===== config.mk =====
export PLATFORM = asap7
export DESIGN_NAME = ucdp_clk_gate_ctrl
export DESIGN_NICKNAME = d
export VERILOG_FILES = /design/src/rtl/ucdp_clk_gate_ctrl.sv
export SDC_FILE = /design/constraint.sdc
export NUM_CORES = 1
export LEC_CHECK = 0
export ABC_CLOCK_PERIOD_IN_PS = 870
export BUFFER_PORTS_ARGS = -buffer_cell BUFx2_ASAP7_75t_R
export CORE_MARGIN = 1
export CORE_UTILIZATION = 25
export CORNER = WC
export CTS_CLUSTER_DIAMETER = 8
export DETAILED_ROUTE_END_ITERATION = 10
export SLEW_MARGIN = 10
export SYNTH_ARGS = -nofsm -noshare
export SYNTH_HDL_FRONTEND = slang
export SYNTH_SLANG_ARGS = --single-unit

===== constraint.sdc =====
# times in ps, capacitances in fF
create_clock -name clk_i -period 870 [get_ports clk_i]
set_input_delay 87 -clock clk_i [delete_from_list [all_inputs] [get_ports clk_i]]
set_output_delay 87 -clock clk_i [all_outputs]
set_load 1 [all_outputs]

===== src/rtl/ucdp_clk_gate_ctrl.sv =====
// ============================================================================
// ucdp_clk_gate_ctrl
//   Multi-channel idle-timeout clock gating with req/ack wake and DFT bypass.
//   Revision: 1.0
// ============================================================================
`default_nettype none

module ucdp_clk_gate_ctrl #(
  parameter int NUM_CH = 4,
  parameter int IDLE_W = 4
) (
  input  logic              clk_i,
  input  logic              rst_an_i,
  input  logic              test_en_i,
  input  logic [IDLE_W-1:0] idle_thr_i,
  input  logic [NUM_CH-1:0] busy_i,
  input  logic [NUM_CH-1:0] req_i,
  input  logic [NUM_CH-1:0] force_on_i,
  output logic [NUM_CH-1:0] ack_o,
  output logic [NUM_CH-1:0] gated_o,
  output logic [NUM_CH-1:0] clk_o
);

  typedef enum logic [1:0] {
    ST_WAKE = 2'd0,
    ST_RUN  = 2'd1,
    ST_OFF  = 2'd2
  } state_t;

  for (genvar gi = 0; gi < NUM_CH; gi++) begin : g_ch
    state_t            r_state;
    state_t            w_state_nxt;
    logic              r_en;
    logic              w_en_nxt;
    logic              r_ack;
    logic              w_ack_nxt;
    logic              r_gated;
    logic              w_gated_nxt;
    logic [IDLE_W-1:0] r_cnt;
    logic [IDLE_W-1:0] w_cnt_nxt;
    logic              r_latch;
    logic              w_act;

    assign w_act = busy_i[gi] | req_i[gi] | force_on_i[gi];

    always_comb begin
      w_state_nxt = r_state;
      w_en_nxt    = r_en;
      w_cnt_nxt   = r_cnt;
      w_ack_nxt   = r_ack;
      w_gated_nxt = r_gated;
      case (r_state)
        ST_WAKE: begin
          // Unconditional: one full settle cycle before ack.
          w_state_nxt = ST_RUN;
          w_en_nxt    = 1'b1;
          w_cnt_nxt   = '0;
          w_ack_nxt   = 1'b1;
          w_gated_nxt = 1'b0;
        end
        ST_RUN: begin
          w_en_nxt = 1'b1;
          if (w_act) begin
            w_cnt_nxt = '0;
          end else if (r_cnt >= idle_thr_i) begin
            w_state_nxt = ST_OFF;
            w_en_nxt    = 1'b0;
            w_ack_nxt   = 1'b0;
            w_gated_nxt = 1'b1;
            w_cnt_nxt   = '0;
          end else begin
            w_cnt_nxt = r_cnt + IDLE_W'(1);
          end
        end
        ST_OFF: begin
          w_en_nxt  = 1'b0;
          w_cnt_nxt = '0;
          if (w_act) begin
            w_state_nxt = ST_WAKE;
            w_en_nxt    = 1'b1;
            w_gated_nxt = 1'b0;
          end
        end
        default: begin
          w_state_nxt = ST_WAKE;
          w_en_nxt    = 1'b1;
          w_cnt_nxt   = '0;
          w_ack_nxt   = 1'b0;
          w_gated_nxt = 1'b0;
        end
      endcase
    end

    always_ff @(posedge clk_i or negedge rst_an_i) begin
      if (!rst_an_i) begin
        r_state <= ST_WAKE;
        r_en    <= 1'b1;
        r_cnt   <= '0;
        r_ack   <= 1'b0;
        r_gated <= 1'b0;
      end else begin
        r_state <= w_state_nxt;
        r_en    <= w_en_nxt;
        r_cnt   <= w_cnt_nxt;
        r_ack   <= w_ack_nxt;
        r_gated <= w_gated_nxt;
      end
    end

    // Low-transparent latch: enable can only change while clk_i is low.
    always_latch begin
      if (!rst_an_i) begin
        r_latch <= 1'b1;
      end else if (!clk_i) begin
        r_latch <= r_en | test_en_i;
      end
    end

    assign clk_o[gi]   = clk_i & r_latch;
    assign ack_o[gi]   = r_ack;
    assign gated_o[gi] = r_gated;

`ifdef SIM
`ifndef SYN
    logic r_seen_pos;
    logic r_chk_arm;
    logic r_warned;

    always @(posedge clk_i) r_seen_pos <= 1'b1;
    always @(negedge clk_i) if (r_seen_pos === 1'b1) r_chk_arm <= 1'b1;

    always @(clk_i or clk_o[gi]) begin
      if (r_chk_arm === 1'b1 && r_warned !== 1'b1 && clk_i === 1'b1 && $isunknown(clk_o[gi])) begin
        $warning("ucdp_clk_gate_ctrl: clk_o[%0d] is X while clk_i is high", gi);
        r_warned <= 1'b1;
      end
    end
`endif
`endif
  end

endmodule

`default_nettype wire


# Yosys cells after proc, flatten, opt, wreduce, memory -nomap -nowiden
# Index checks and enable logic that the tools add are counted.
[word_totals]
reg_bits = 36
latch_bits = 4
mem_bits_rw = 0
mem_bits_ro = 0
input_bits = 19
output_inout_bits = 12
wordCells = 166
n_memories = 0
[classes]
addsub = 4
multipliers = 0
div = 0
order_cmp = 4
n_eq_ne = 20
shift = 0
n_mux = 82
bitwise_logic = 20
n_reduce_logical = 12
[ops]
columns = ["cell", "n"]
rows = [
  ["two-way mux 4 bit", 12],
  ["two-way mux 1 bit", 42],
  ["two-way mux 2 bit", 12],
  ["inequality test 2 bit (second input constant)", 12],
  ["case mux 2 bit (3 select lines)", 4],
  ["AND reduction 3 bit", 8],
  ["adder 4 x 1 -> 4 bit (second input constant)", 4],
  [">= comparator 4 bit", 4],
  ["case mux 1 bit (2 select lines)", 8],
  ["bitwise OR 1 bit", 12],
  ["case mux 1 bit (3 select lines)", 4],
  ["== test 2 x 1 -> 1 bit (second input constant)", 4],
  ["== test 2 bit (second input constant)", 4],
  ["logical NOT 2 bit", 4],
  ["bitwise AND 1 bit", 4],
  ["inverter 1 bit", 4],
]

# Depth between registers and ports, before layout
# Gate-level depths: netlist of the first run.
[logic_depth]
word_depth = 4
mapped_depth = 6
mapped_depth_nobuf = 4

==> results of run 1 <==
-- kinds of logic after synthesis --
family,synth area share
and+or+nand+nor,0.203
AOI/OAI and AO/OA,0.142
DFF,0.428
buffers and inverters,0.0668
xor gates and xnor gates,0.114
latches,0.0308
adders and majority gates,0.0139
other,0.00154
-- layout make-up --
type                            instances  area, sq um
Tie cell                               32         1.40
Clock buffer                           32         2.48
Clock inverter                          1       0.0875
Multi-Input combinational cell        116         13.4
Fill cell                             551         74.6
Timing Repair Buffer                   49         3.57
Sequential cell                        36         13.0
Tap cell                               78         2.27
Inverter                               14        0.612
-- synth_stat cells, drive strengths merged --
cell / count
DFFASRHQN: 32
AND2: 14
INV: 14
AND3: 13
BUF: 12
OR3: 12
XOR2: 11
AO21: 9
XNOR2: 9
OA21: 8
NAND2: 7
NOR3: 7
OA211: 5
DHL: 4
OAI21: 4
AND4: 3
MAJ: 3
OA22: 3
OA31: 2
OR2: 2
AO211: 1
AO221: 1
AOI21: 1
OR4: 1
TIEHI: 1
-- path summary, 6_finish.rpt --
| check | cells after the start | end | slack, ps | start |
|---|---|---|---|---|
| setup / recovery | 10 | clk_o[3] | 65 | clk_i |
| min in group gated | 13 | clock gate | 16 | rst_an_i |
| hold reg to reg | 1 | g_ch[0].r_latch | 98 | g_ch[0].r_en |
| min in group asynchronous | 10 | g_ch[2].r_cnt[3] | 210 | rst_an_i |
| max in group gated | 13 | clock gate | 364 | rst_an_i |
| hold / removal | 3 | g_ch[1].r_cnt[3] | 8 | force_on_i[1] |
| setup reg to reg | 1 | g_ch[2].r_latch | 306 | g_ch[2].r_en |
| max in group asynchronous | 10 | g_ch[0].r_en | 544 | rst_an_i |
-- power by group through the flow --
| stage | sequential (mW) | combinational, mW | clock, mW |
|---|---|---|---|
| 2_1_floorplan | 0.0292 | 0.0111 | 0.00653 |
| 3_3_place_gp | 0.0293 | 0.0136 | 0.0111 |
| 3_5_place_dp | 0.0293 | 0.0137 | 0.0111 |
| 4_1_cts | 0.0285 | 0.0147 | 0.0583 |
| 5_1_grt | 0.0286 | 0.0158 | 0.0616 |
| 6_report | 0.0285 | 0.0148 | 0.0577 |
-- worst max-delay path, stage by stage --
cell and delay, ps:
BUFx2 25, BUFx2 32, BUFx2 29, BUFx2 27, BUFx2 27, BUFx2 27, BUFx2 27, BUFx2 29
AND2x2 30, BUFx2 29
-- sequential cells by signal, indices dropped and copies added (netlist names) --
signal	flops
g_ch.r_cnt	16
g_ch.r_state	8
g_ch.r_ack	4
g_ch.r_en	4
g_ch.r_latch	4
-- layer usage --
metal	GRT usage	vias up	share of wire	wire, microns
M5	0.0342	0	0.050	25
M6	0	0	0	0
M7	0	-	0	0
M3	0.0742	93	0.50	251
M1	-	762	-	-
M4	0.0280	42	0.098	49
M2	0.0752	1053	0.35	175
-- metrics by stage --
stage / std cells / hold WS [ps] / cell area (sq um) / util
finish: 358 / 7.54 / 36.8 / 0.331
global route: 358 / 1.54 / 36.8 / 0.331
CTS: 353 / 1.45 / 36.5 / 0.327
detailed placement: 307 / -231 / 33.0 / 0.296
global placement: 307 / -233 / 33.0 / 0.296
floorplan: 210 / -348 / 29.7 / -
-- what timing repair did --
item,CTS,global route
endpoints found under the setup margin,0,0
setup buffers,0,0
hold endpoints to repair,9,6
hold buffers,17,5
==> summary.md, run 1 <==
| Metric | Value |
|---|---|
| Most frequent cells in the layout | BUFx2 (79), DFFASRHQNx1 (32), TIEHIx1 (32) |
| Syn-to-layout area delta | 29.9% |
| Synth warnings | 1 |
| Setup CP Type | clock port to output pin |
| Arr. time, crit path | 718 ps |
| First drt pass iteration count | 3 |
| Syn_area_per_cell | 0.158 sq um |
| Fraction of layout cells with a size suffix above 1 | 0.500 |
| Library cells used by synthesis | 30 |
| Routed via count | 1,950 |
| WP data required | 783 ps |
| VDD IR-drop max | 0.00155 V |
| Setup slack after placement | 245 ps |
| First-pass GRT wire length | 826 microns |
| Status | finished, final reports clean |
| Worst min path class | input pin to flip-flop |
| Leading cell type in the layout, fill and taps excluded | BUFx2 |
| Critical path endpoint category | output pin |
| Height of the chip | 12.7 microns |
| Final setup margin | 65.0 ps |
| Share of the synthesized area in the top cell type | 0.428 |
| Core Region | 111 sq um |
| Detail Route Antenna Nets | 0 |
| Via/cell ratio | 5.45 |
| Seq pwr share | 0.282 |
| Sw frac | 0.304 |
| CP Max Fanout | 2 |
| Initial Util | 0.254 |
| Total Wirelength | 502 microns |
| Clock transition at path regs | 50 ps |
| Slew @ Worst Pin | 229 ps |
| Slew headroom | 0.284 |
| Drt wl/cell | 1.40 microns |
| Seq cells post-synth | 36 |
| Largest net degree at the start of global routing | 34 |
| NumNets Final | 297 |
| Design internal power | 70.0 uW |
| CP Launch Type | clock port |
| Syn Inst Count | 179 |
| Final setup vio count | 0 |
| PD cells | 2740 mW/mm^2 |
| Power share of the clock group | 0.572 |
| Mapped cell area | 28.4 sq um |
| Clock Latency Late Sink | 127 ps |
| All-Layer GR Usage | 0.0421 |
| Synth top area cells | DFFASRHQNx1 (43%), XOR2x2 (6.2%), AND2x2 (4.3%) |
| FP Rows | 39 |
| Area leader, netlist | DFFASRHQNx1 |
| RSZ-0062 raised after global routing | false |
| Final Skew | 8.95 ps |
| Antenna diodes | 0 |
| Design Power | 101 uW |
| Net switching power | 30.7 uW |
| Max-slew violations | 0 |
| Grt ovf | 0 |
| Max Cap Viol | 0 |
| Combinational Power Share | 0.146 |
| Routability Congestion | 0.523 |
| IO Count | 31 |
| DRC | 0 |
| Initial DRC count | 76 |
| Die area | 160 sq um |
| Leakage | 363 nW |
| Cts repair resizes | 0 |
| Vias in the first global route | 2,059 |
| CTS tree | built |
| Fin. Hold Viols | 0 |
| Setup TNS | 0 ps |
| HPWL Detailed | 345 microns |
| Port Buffer Count | 30 |
| Die width | 12.7 microns |
Note: power is estimated with default switching activity, not from simulation.
==> inputs of run 2 (changes only) <==
CELL_PAD_IN_SITES_DETAIL_PLACEMENT = 0   (was not set)
CELL_PAD_IN_SITES_GLOBAL_PLACEMENT = 1   (was not set)
PLACE_DENSITY_LB_ADDON = 0.1   (was not set)
==> run 2 against run 1 <==
Flip-flop and latch count is the same. Worst setup slack better by 29 ps. Via count fell by 2.5%. Cell count is 1.1% lower. Non-clock buffer count fell by 2. Clock skew shrank 1.4 ps. Sequential share of layout area is 0.30 points higher. Critical path type unchanged. Highest routed layer unchanged.
==> summary.md, run 2 (synthesized netlist as in run 1, its figures left out) <==
| Metric | Value |
|---|---|
| Via/cell ratio | 5.37 (-1.4%) |
| Routed wl M3 | 249 microns (-0.80%) |
| Detail Route Antenna Nets | 0 (unchanged) |
| Final setup vio count | 0 (unchanged) |
| Biggest regs | g_ch.r_cnt x16, g_ch.r_state x8 |
| Largest reg by FF count | g_ch.r_cnt |
| NumNets Final | 293 (-1.3%) |
| FP Rows | 39 (unchanged) |
| Status | finished, final reports clean |
| DRC | 0 (unchanged) |
| Slew headroom | 0.533 (+0.250) |
| WP data required | 783 ps (about the same) |
| Fillers | 585 (+6.2%) |
| Fraction of layout cells with a size suffix above 1 | 0.493 (-0.00725) |
| Arr. time, crit path | 689 ps (-29 ps) |
| Most frequent CP cell | BUFx2 |
| Fin cells | 354 (-1.1%) |
| Critical path endpoint category | output pin |
| Die area | 160 sq um (unchanged) |
| Leading cell type in the layout, fill and taps excluded | BUFx2 |
| Drt wl/cell | 1.50 microns (+7.0%) |
| First-pass GRT wire length | 894 microns (+8.2%) |
| First drt pass iteration count | 2 (-1) |
| Clock Latency Late Sink | 125 ps (-2 ps) |
| Slew @ Worst Pin | 149 ps (-79.9 ps) |
| PD cells | 2680 mW/mm^2 (-2.3%) |
| Routability Congestion | 0.490 (-6.4%) |
| Area post-placement | 33.0 sq um (unchanged) |
| Placed Cells incl. Taps | 307 (unchanged) |
| Vias in the first global route | 2,060 (+0.049%) |
| Final core occ | 0.328 (-0.00275) |
| Routed via count | 1,902 (-2.5%) |
| All-Layer GR Usage | 0.0468 (+0.00471) |
| Worst min path class | input pin to flip-flop |
| Syn-to-layout area delta | 28.8% |
| RSZ-0062 raised after global routing | false |
| Core Region | 111 sq um (unchanged) |
| Crit-path cells | BUFx2 -> BUFx2 -> BUFx2 -> BUFx2 -> BUFx2 -> BUFx2 -> BUFx2 -> AND2x2 -> BUFx2 |
| Leakage | 357 nW (-1.7%) |
| Most frequent cells in the layout | BUFx2 (76), DFFASRHQNx1 (32), TIEHIx1 (32) |
| Design Power | 97.8 uW (-3.1%) |
| CP Launch Type | clock port |
| Clock transition at path regs | 47 ps (-3 ps) |
| Largest register FFs | 16 (unchanged) |
| Total Wirelength | 531 microns (+5.8%) |
| Setup CP Type | clock port to output pin |
| HPWL Detailed | 370 microns (+7.0%) |
| Initial DRC count | 30 (-61%) |
| Crit-path max cell delay | 31 ps (about the same) |
| WL M2 | 221 microns (+26%) |
| CP Max Fanout | 2 (unchanged) |
| IO Count | 31 (unchanged) |
| Largest net degree at the start of global routing | 21 (-38%) |
| Critical path's slowest cell | BUFx2 |
| VDD IR-drop max | 0.00154 V (-0.38%) |
| Cts hold-fix bufs | 19 (+2) |
| Routed wl M4 | 35 microns (-29%) |
| Height of the chip | 12.7 microns (unchanged) |
| Setup TNS | 0 ps (unchanged) |
| Fin. Hold Viols | 0 (unchanged) |
| Fin area | 36.5 sq um (-0.83%) |
| Cts repair resizes | 0 (unchanged) |
| # Post-CTS Setup Buffers | 0 (unchanged) |
| Max-slew violations | 0 (unchanged) |
| Die width | 12.7 microns (unchanged) |
| Port Buffer Count | 30 (unchanged) |
| Max Cap Viol | 0 (unchanged) |
| Antenna diodes | 0 (unchanged) |
| Grt ovf | 0 (unchanged) |
| Final Skew | 7.59 ps (-1.36 ps) |
| Initial Util | 0.254 (unchanged) |
| CTS tree | built |
-- run 2: cell count changes in the layout (fill, tap and decap cells not counted) --
cell / before / now
BUFx2: 79 / 76
INVx4: 1 / 0
-- run 2: layout make-up --
cell class,instances,area (sq um),area share
Multi-Input combinational cell,116,13.4,0.367
Sequential cell,36,13.0,0.356
Tie cell,32,1.40,0.0383
Inverter,14,0.612,0.0168
Tap cell,78,2.27,0.0623
Clock buffer,31,2.41,0.0658
Timing Repair Buffer,47,3.43,0.0938
-- run 2: per-stage QoR --
step / setup WS, ps / hold WS [ps]
final: 93.6 / 5.04
after global placement: 199 / -294
after floorplan: 270 / -348
after global routing: 84.2 / 0.0252
after CTS: 91.6 / 1.43
after detailed placement: 198 / -294
-- run 2: critical path, delay by kind of cell --
kind	cells	cell delay (ps)
simple gates	1	29
buf+inv	8	224
-- run 2: report_power, final --
| group | total (mW) | switching, mW | internal (mW) |
|---|---|---|---|
| Sequential | 0.0285 | 0.000890 | 0.0275 |
| Clock | 0.0547 | 0.0213 | 0.0333 |
| Combinational | 0.0147 | 0.00668 | 0.00774 |
| Total | 0.0978 | 0.0289 | 0.0685 |
-- run 2: final timing paths --
kind	start	to	slack (ps)	cells past startpoint
max in group gated	rst_an_i	clock gate	339	16
max	clk_i	clk_o[0]	94	9
max in group asynchronous	rst_an_i	g_ch[0].r_en	526	14
min in group gated	rst_an_i	clock gate	21	16
min	busy_i[3]	g_ch[3].r_cnt[3]	5	3
min reg2reg	g_ch[0].r_en	g_ch[0].r_latch	97	1
max reg2reg	g_ch[3].r_en	g_ch[3].r_latch	311	1
min in group asynchronous	rst_an_i	g_ch[3].r_ack	164	9
-- run 2: metal layers --
| layer | vias to the layer above | part of all wire | global-route usage |
|---|---|---|---|
| M7 | - | 0 | 0 |
| M6 | 0 | 0 | 0 |
| M5 | 0 | 0.047 | 0.0324 |
| M4 | 36 | 0.066 | 0.0314 |
| M3 | 62 | 0.47 | 0.0800 |
| M2 | 1049 | 0.42 | 0.0912 |
| M1 | 755 | - | - |
==> inputs of run 3 (changes only) <==
--- a/config.mk
+++ b/config.mk
@@ -20,2 +20,3 @@
 export SYNTH_HDL_FRONTEND = slang
 export SYNTH_SLANG_ARGS = --single-unit
+export TNS_END_PERCENT = 10
==> constraint.sdc (replaced) <==
# times in ps, capacitances in fF
create_clock -name clk_i -period 870 [get_ports clk_i]
set_input_delay 217.5 -clock clk_i [delete_from_list [all_inputs] [get_ports clk_i]]
set_output_delay 217.5 -clock clk_i [all_outputs]
set_load 1 [all_outputs]
==> run 3 against run 2 <==
The flow now finishes with violations (negative hold slack, negative setup slack). Worst setup slack got worse by 110 ps. Final area decreased by 2.7%. Clock skew increased by 2.8 ps. Core utilization decreased by 0.88 points. Die area unchanged. Combinational power decreased by 5%. Sequential share of layout area increased by 0.98 points.
==> summary.md, run 3 (synthesized netlist as in run 1, its figures left out) <==
| Metric | Value |
|---|---|
| Status | complete, but fails checks |
| Failing checks | negative hold slack, negative setup slack |
| Clock Latency Late Sink | 125 ps (about the same) |
| Largest net degree at the start of global routing | 34 (+62%) |
| Crit-path max cell delay | 55 ps (+24 ps) |
| PD cells | 2790 mW/mm^2 (+4.2%) |
| HPWL Detailed | 363 microns (-1.8%) |
| Biggest regs | g_ch.r_cnt x16, g_ch.r_state x8 |
| Net switching power | 29.0 uW (+0.22%) |
| DRC | 0 (unchanged) |
| Setup CP Type | latch to output pin |
| HP Start | rst_an_i |
| Leakage | 347 nW (-2.8%) |
| Core Region | 111 sq um (unchanged) |
| Max-slew violations | 0 (unchanged) |
| Final Skew | 10.4 ps (+2.79 ps) |
| VDD IR-drop max | 0.00190 V (+23%) |
| Arr. time, crit path | 672 ps (-18 ps) |
| Slew @ Worst Pin | 166 ps (+16.4 ps) |
| Reg-to-Reg Start | g_ch[2].r_en |
| FP Rows | 39 (unchanged) |
| Grt ovf | 0 (unchanged) |
| Via/cell ratio | 5.46 (+1.7%) |
| Height of the chip | 12.7 microns (unchanged) |
| Combinational Power Share | 0.140 (-0.010) |
| Final setup vio count | 8 (+8) |
| R2R depth | 1 (unchanged) |
| Max Cap Viol | 0 (unchanged) |
| Routability Congestion | 0.490 (+0.16%) |
| CP Buf/Inv Count | 1 (-7) |
| Clock transition at path regs | 15 ps (-32 ps) |
| NumNets Final | 277 (-5.5%) |
| Seq pwr share | 0.287 (-0.004) |
| Initial DRC count | 43 (+43%) |
| Final setup margin | -19.1 ps (-113 ps) |
| Crit-path cells | AND2x2 -> BUFx3 |
| Slew headroom | 0.482 (-0.0513) |
| Fin. Hold Viols | 1 (+1) |
| CP Launch Type | latch |
| WHS Path Cells | 8 (+5) |
| Worst min path class | input pin to clock gate |
| Reg2reg setup slack | 307 ps (-4 ps) |
| Port Buffer Count | 30 (unchanged) |
| Drt wl/cell | 1.54 microns (+2.8%) |
| Design internal power | 69.9 uW (+1.9%) |
| Most frequent cells in the layout | BUFx2 (52), DFFASRHQNx1 (32), TIEHIx1 (32) |
| WP data required | 653 ps (-131 ps) |
| First drt pass iteration count | 3 (+1) |
| Syn-to-layout area delta | 25.4% |
| Largest register FFs | 16 (unchanged) |
| First-pass GRT wire length | 851 microns (-4.8%) |
| RR Endpoint | g_ch[2].r_latch |
| Routed via count | 1,846 (-2.9%) |
| Vias in the first global route | 1,853 (-10%) |
| Antenna diodes | 0 (unchanged) |
| All-Layer GR Usage | 0.0445 (-0.00236) |
| Critical path endpoint category | output pin |
| Hold slack | -0.871 ps (-5.91 ps) |
| Delay-heaviest family, CP | latches |
| IO Count | 31 (unchanged) |
| Die area | 160 sq um (unchanged) |
| Initial Util | 0.254 (unchanged) |
| Largest reg by FF count | g_ch.r_cnt |
| Critical path's slowest cell | DHLx1 |
| Power share of the clock group | 0.574 (+0.015) |
| Leading cell type in the layout, fill and taps excluded | BUFx2 |
| Placed Cells incl. Taps | 307 (unchanged) |
| CP Max Fanout | 1 (-1) |
| Setup TNS | -73.2 ps (-73.2 ps) |
| Fin cells | 338 (-4.5%) |
| # Post-CTS Setup Buffers | 0 (unchanged) |
| Fillers | 567 (-3.1%) |
| Fraction of layout cells with a size suffix above 1 | 0.462 (-0.0312) |
| Sw frac | 0.292 (-0.00350) |
| CTS tree | built |
| Die width | 12.7 microns (unchanged) |
| Total Wirelength | 521 microns (-1.9%) |
| RSZ-0062 raised after global routing | true |
| Detail Route Antenna Nets | 0 (unchanged) |
[run 3: per-layer routing]
metal | track usage | part of all wire | up-vias | routed length [microns]
M6 | 0 | 0 | 0 | 0
M5 | 0.0324 | 0.050 | 0 | 26
M3 | 0.0750 | 0.46 | 62 | 241
M1 | - | - | 723 | -
M2 | 0.0850 | 0.41 | 1024 | 214
M4 | 0.0314 | 0.071 | 37 | 37
M7 | 0 | 0 | - | 0
[run 3: through the flow]
stage	worst slack [ps]	area, sq um	power, mW	utilization
2_1_floorplan	139	29.7	0.0468	-
3_3_place_gp	115	33.0	0.0541	0.296
3_5_place_dp	115	33.0	0.0541	0.296
4_1_cts	-22.1	35.6	0.101	0.319
5_1_grt	-31.5	35.6	0.104	0.319
6_report	-19.1	35.6	0.0992	0.319
[run 3: power groups by stage]
stage          Sequential [mW]  Clock [mW]  Combinational (mW)
2_1_floorplan           0.0292     0.00653              0.0111
3_3_place_gp            0.0293      0.0111              0.0137
3_5_place_dp            0.0293      0.0111              0.0137
4_1_cts                 0.0284      0.0581              0.0141
5_1_grt                 0.0286      0.0610              0.0149
6_report                0.0284      0.0569              0.0139
[run 3: what timing repair did]
item,CTS,global route
hold buffers,6,0
endpoints found under the hold margin,1,0
resized for setup,5,0
setup endpoints to repair,8,8
[run 3: layout make-up]
class                           instances  area [sq um]  share of cell area
Tap cell                               78          2.27              0.0640
Clock buffer                           28          2.36              0.0664
Multi-Input combinational cell        116          13.4               0.377
Inverter                               14         0.612              0.0172
Sequential cell                        36          13.0               0.366
Tie cell                               32          1.40              0.0394
Timing Repair Buffer                   33          2.42              0.0681
Clock inverter                          1        0.0729             0.00205
[run 3: how the worst max path moves through the flow]
stage               startpoint       end  slack [ps]  cells past startpoint
2_1_floorplan  g_ch[0].r_latch  clk_o[0]         139                      1
3_3_place_gp   g_ch[0].r_latch  clk_o[0]         115                      2
3_5_place_dp   g_ch[0].r_latch  clk_o[0]         115                      2
4_1_cts        g_ch[2].r_latch  clk_o[2]         -22                      2
5_1_grt        g_ch[2].r_latch  clk_o[2]         -32                      2
6_report       g_ch[2].r_latch  clk_o[2]         -19                      2
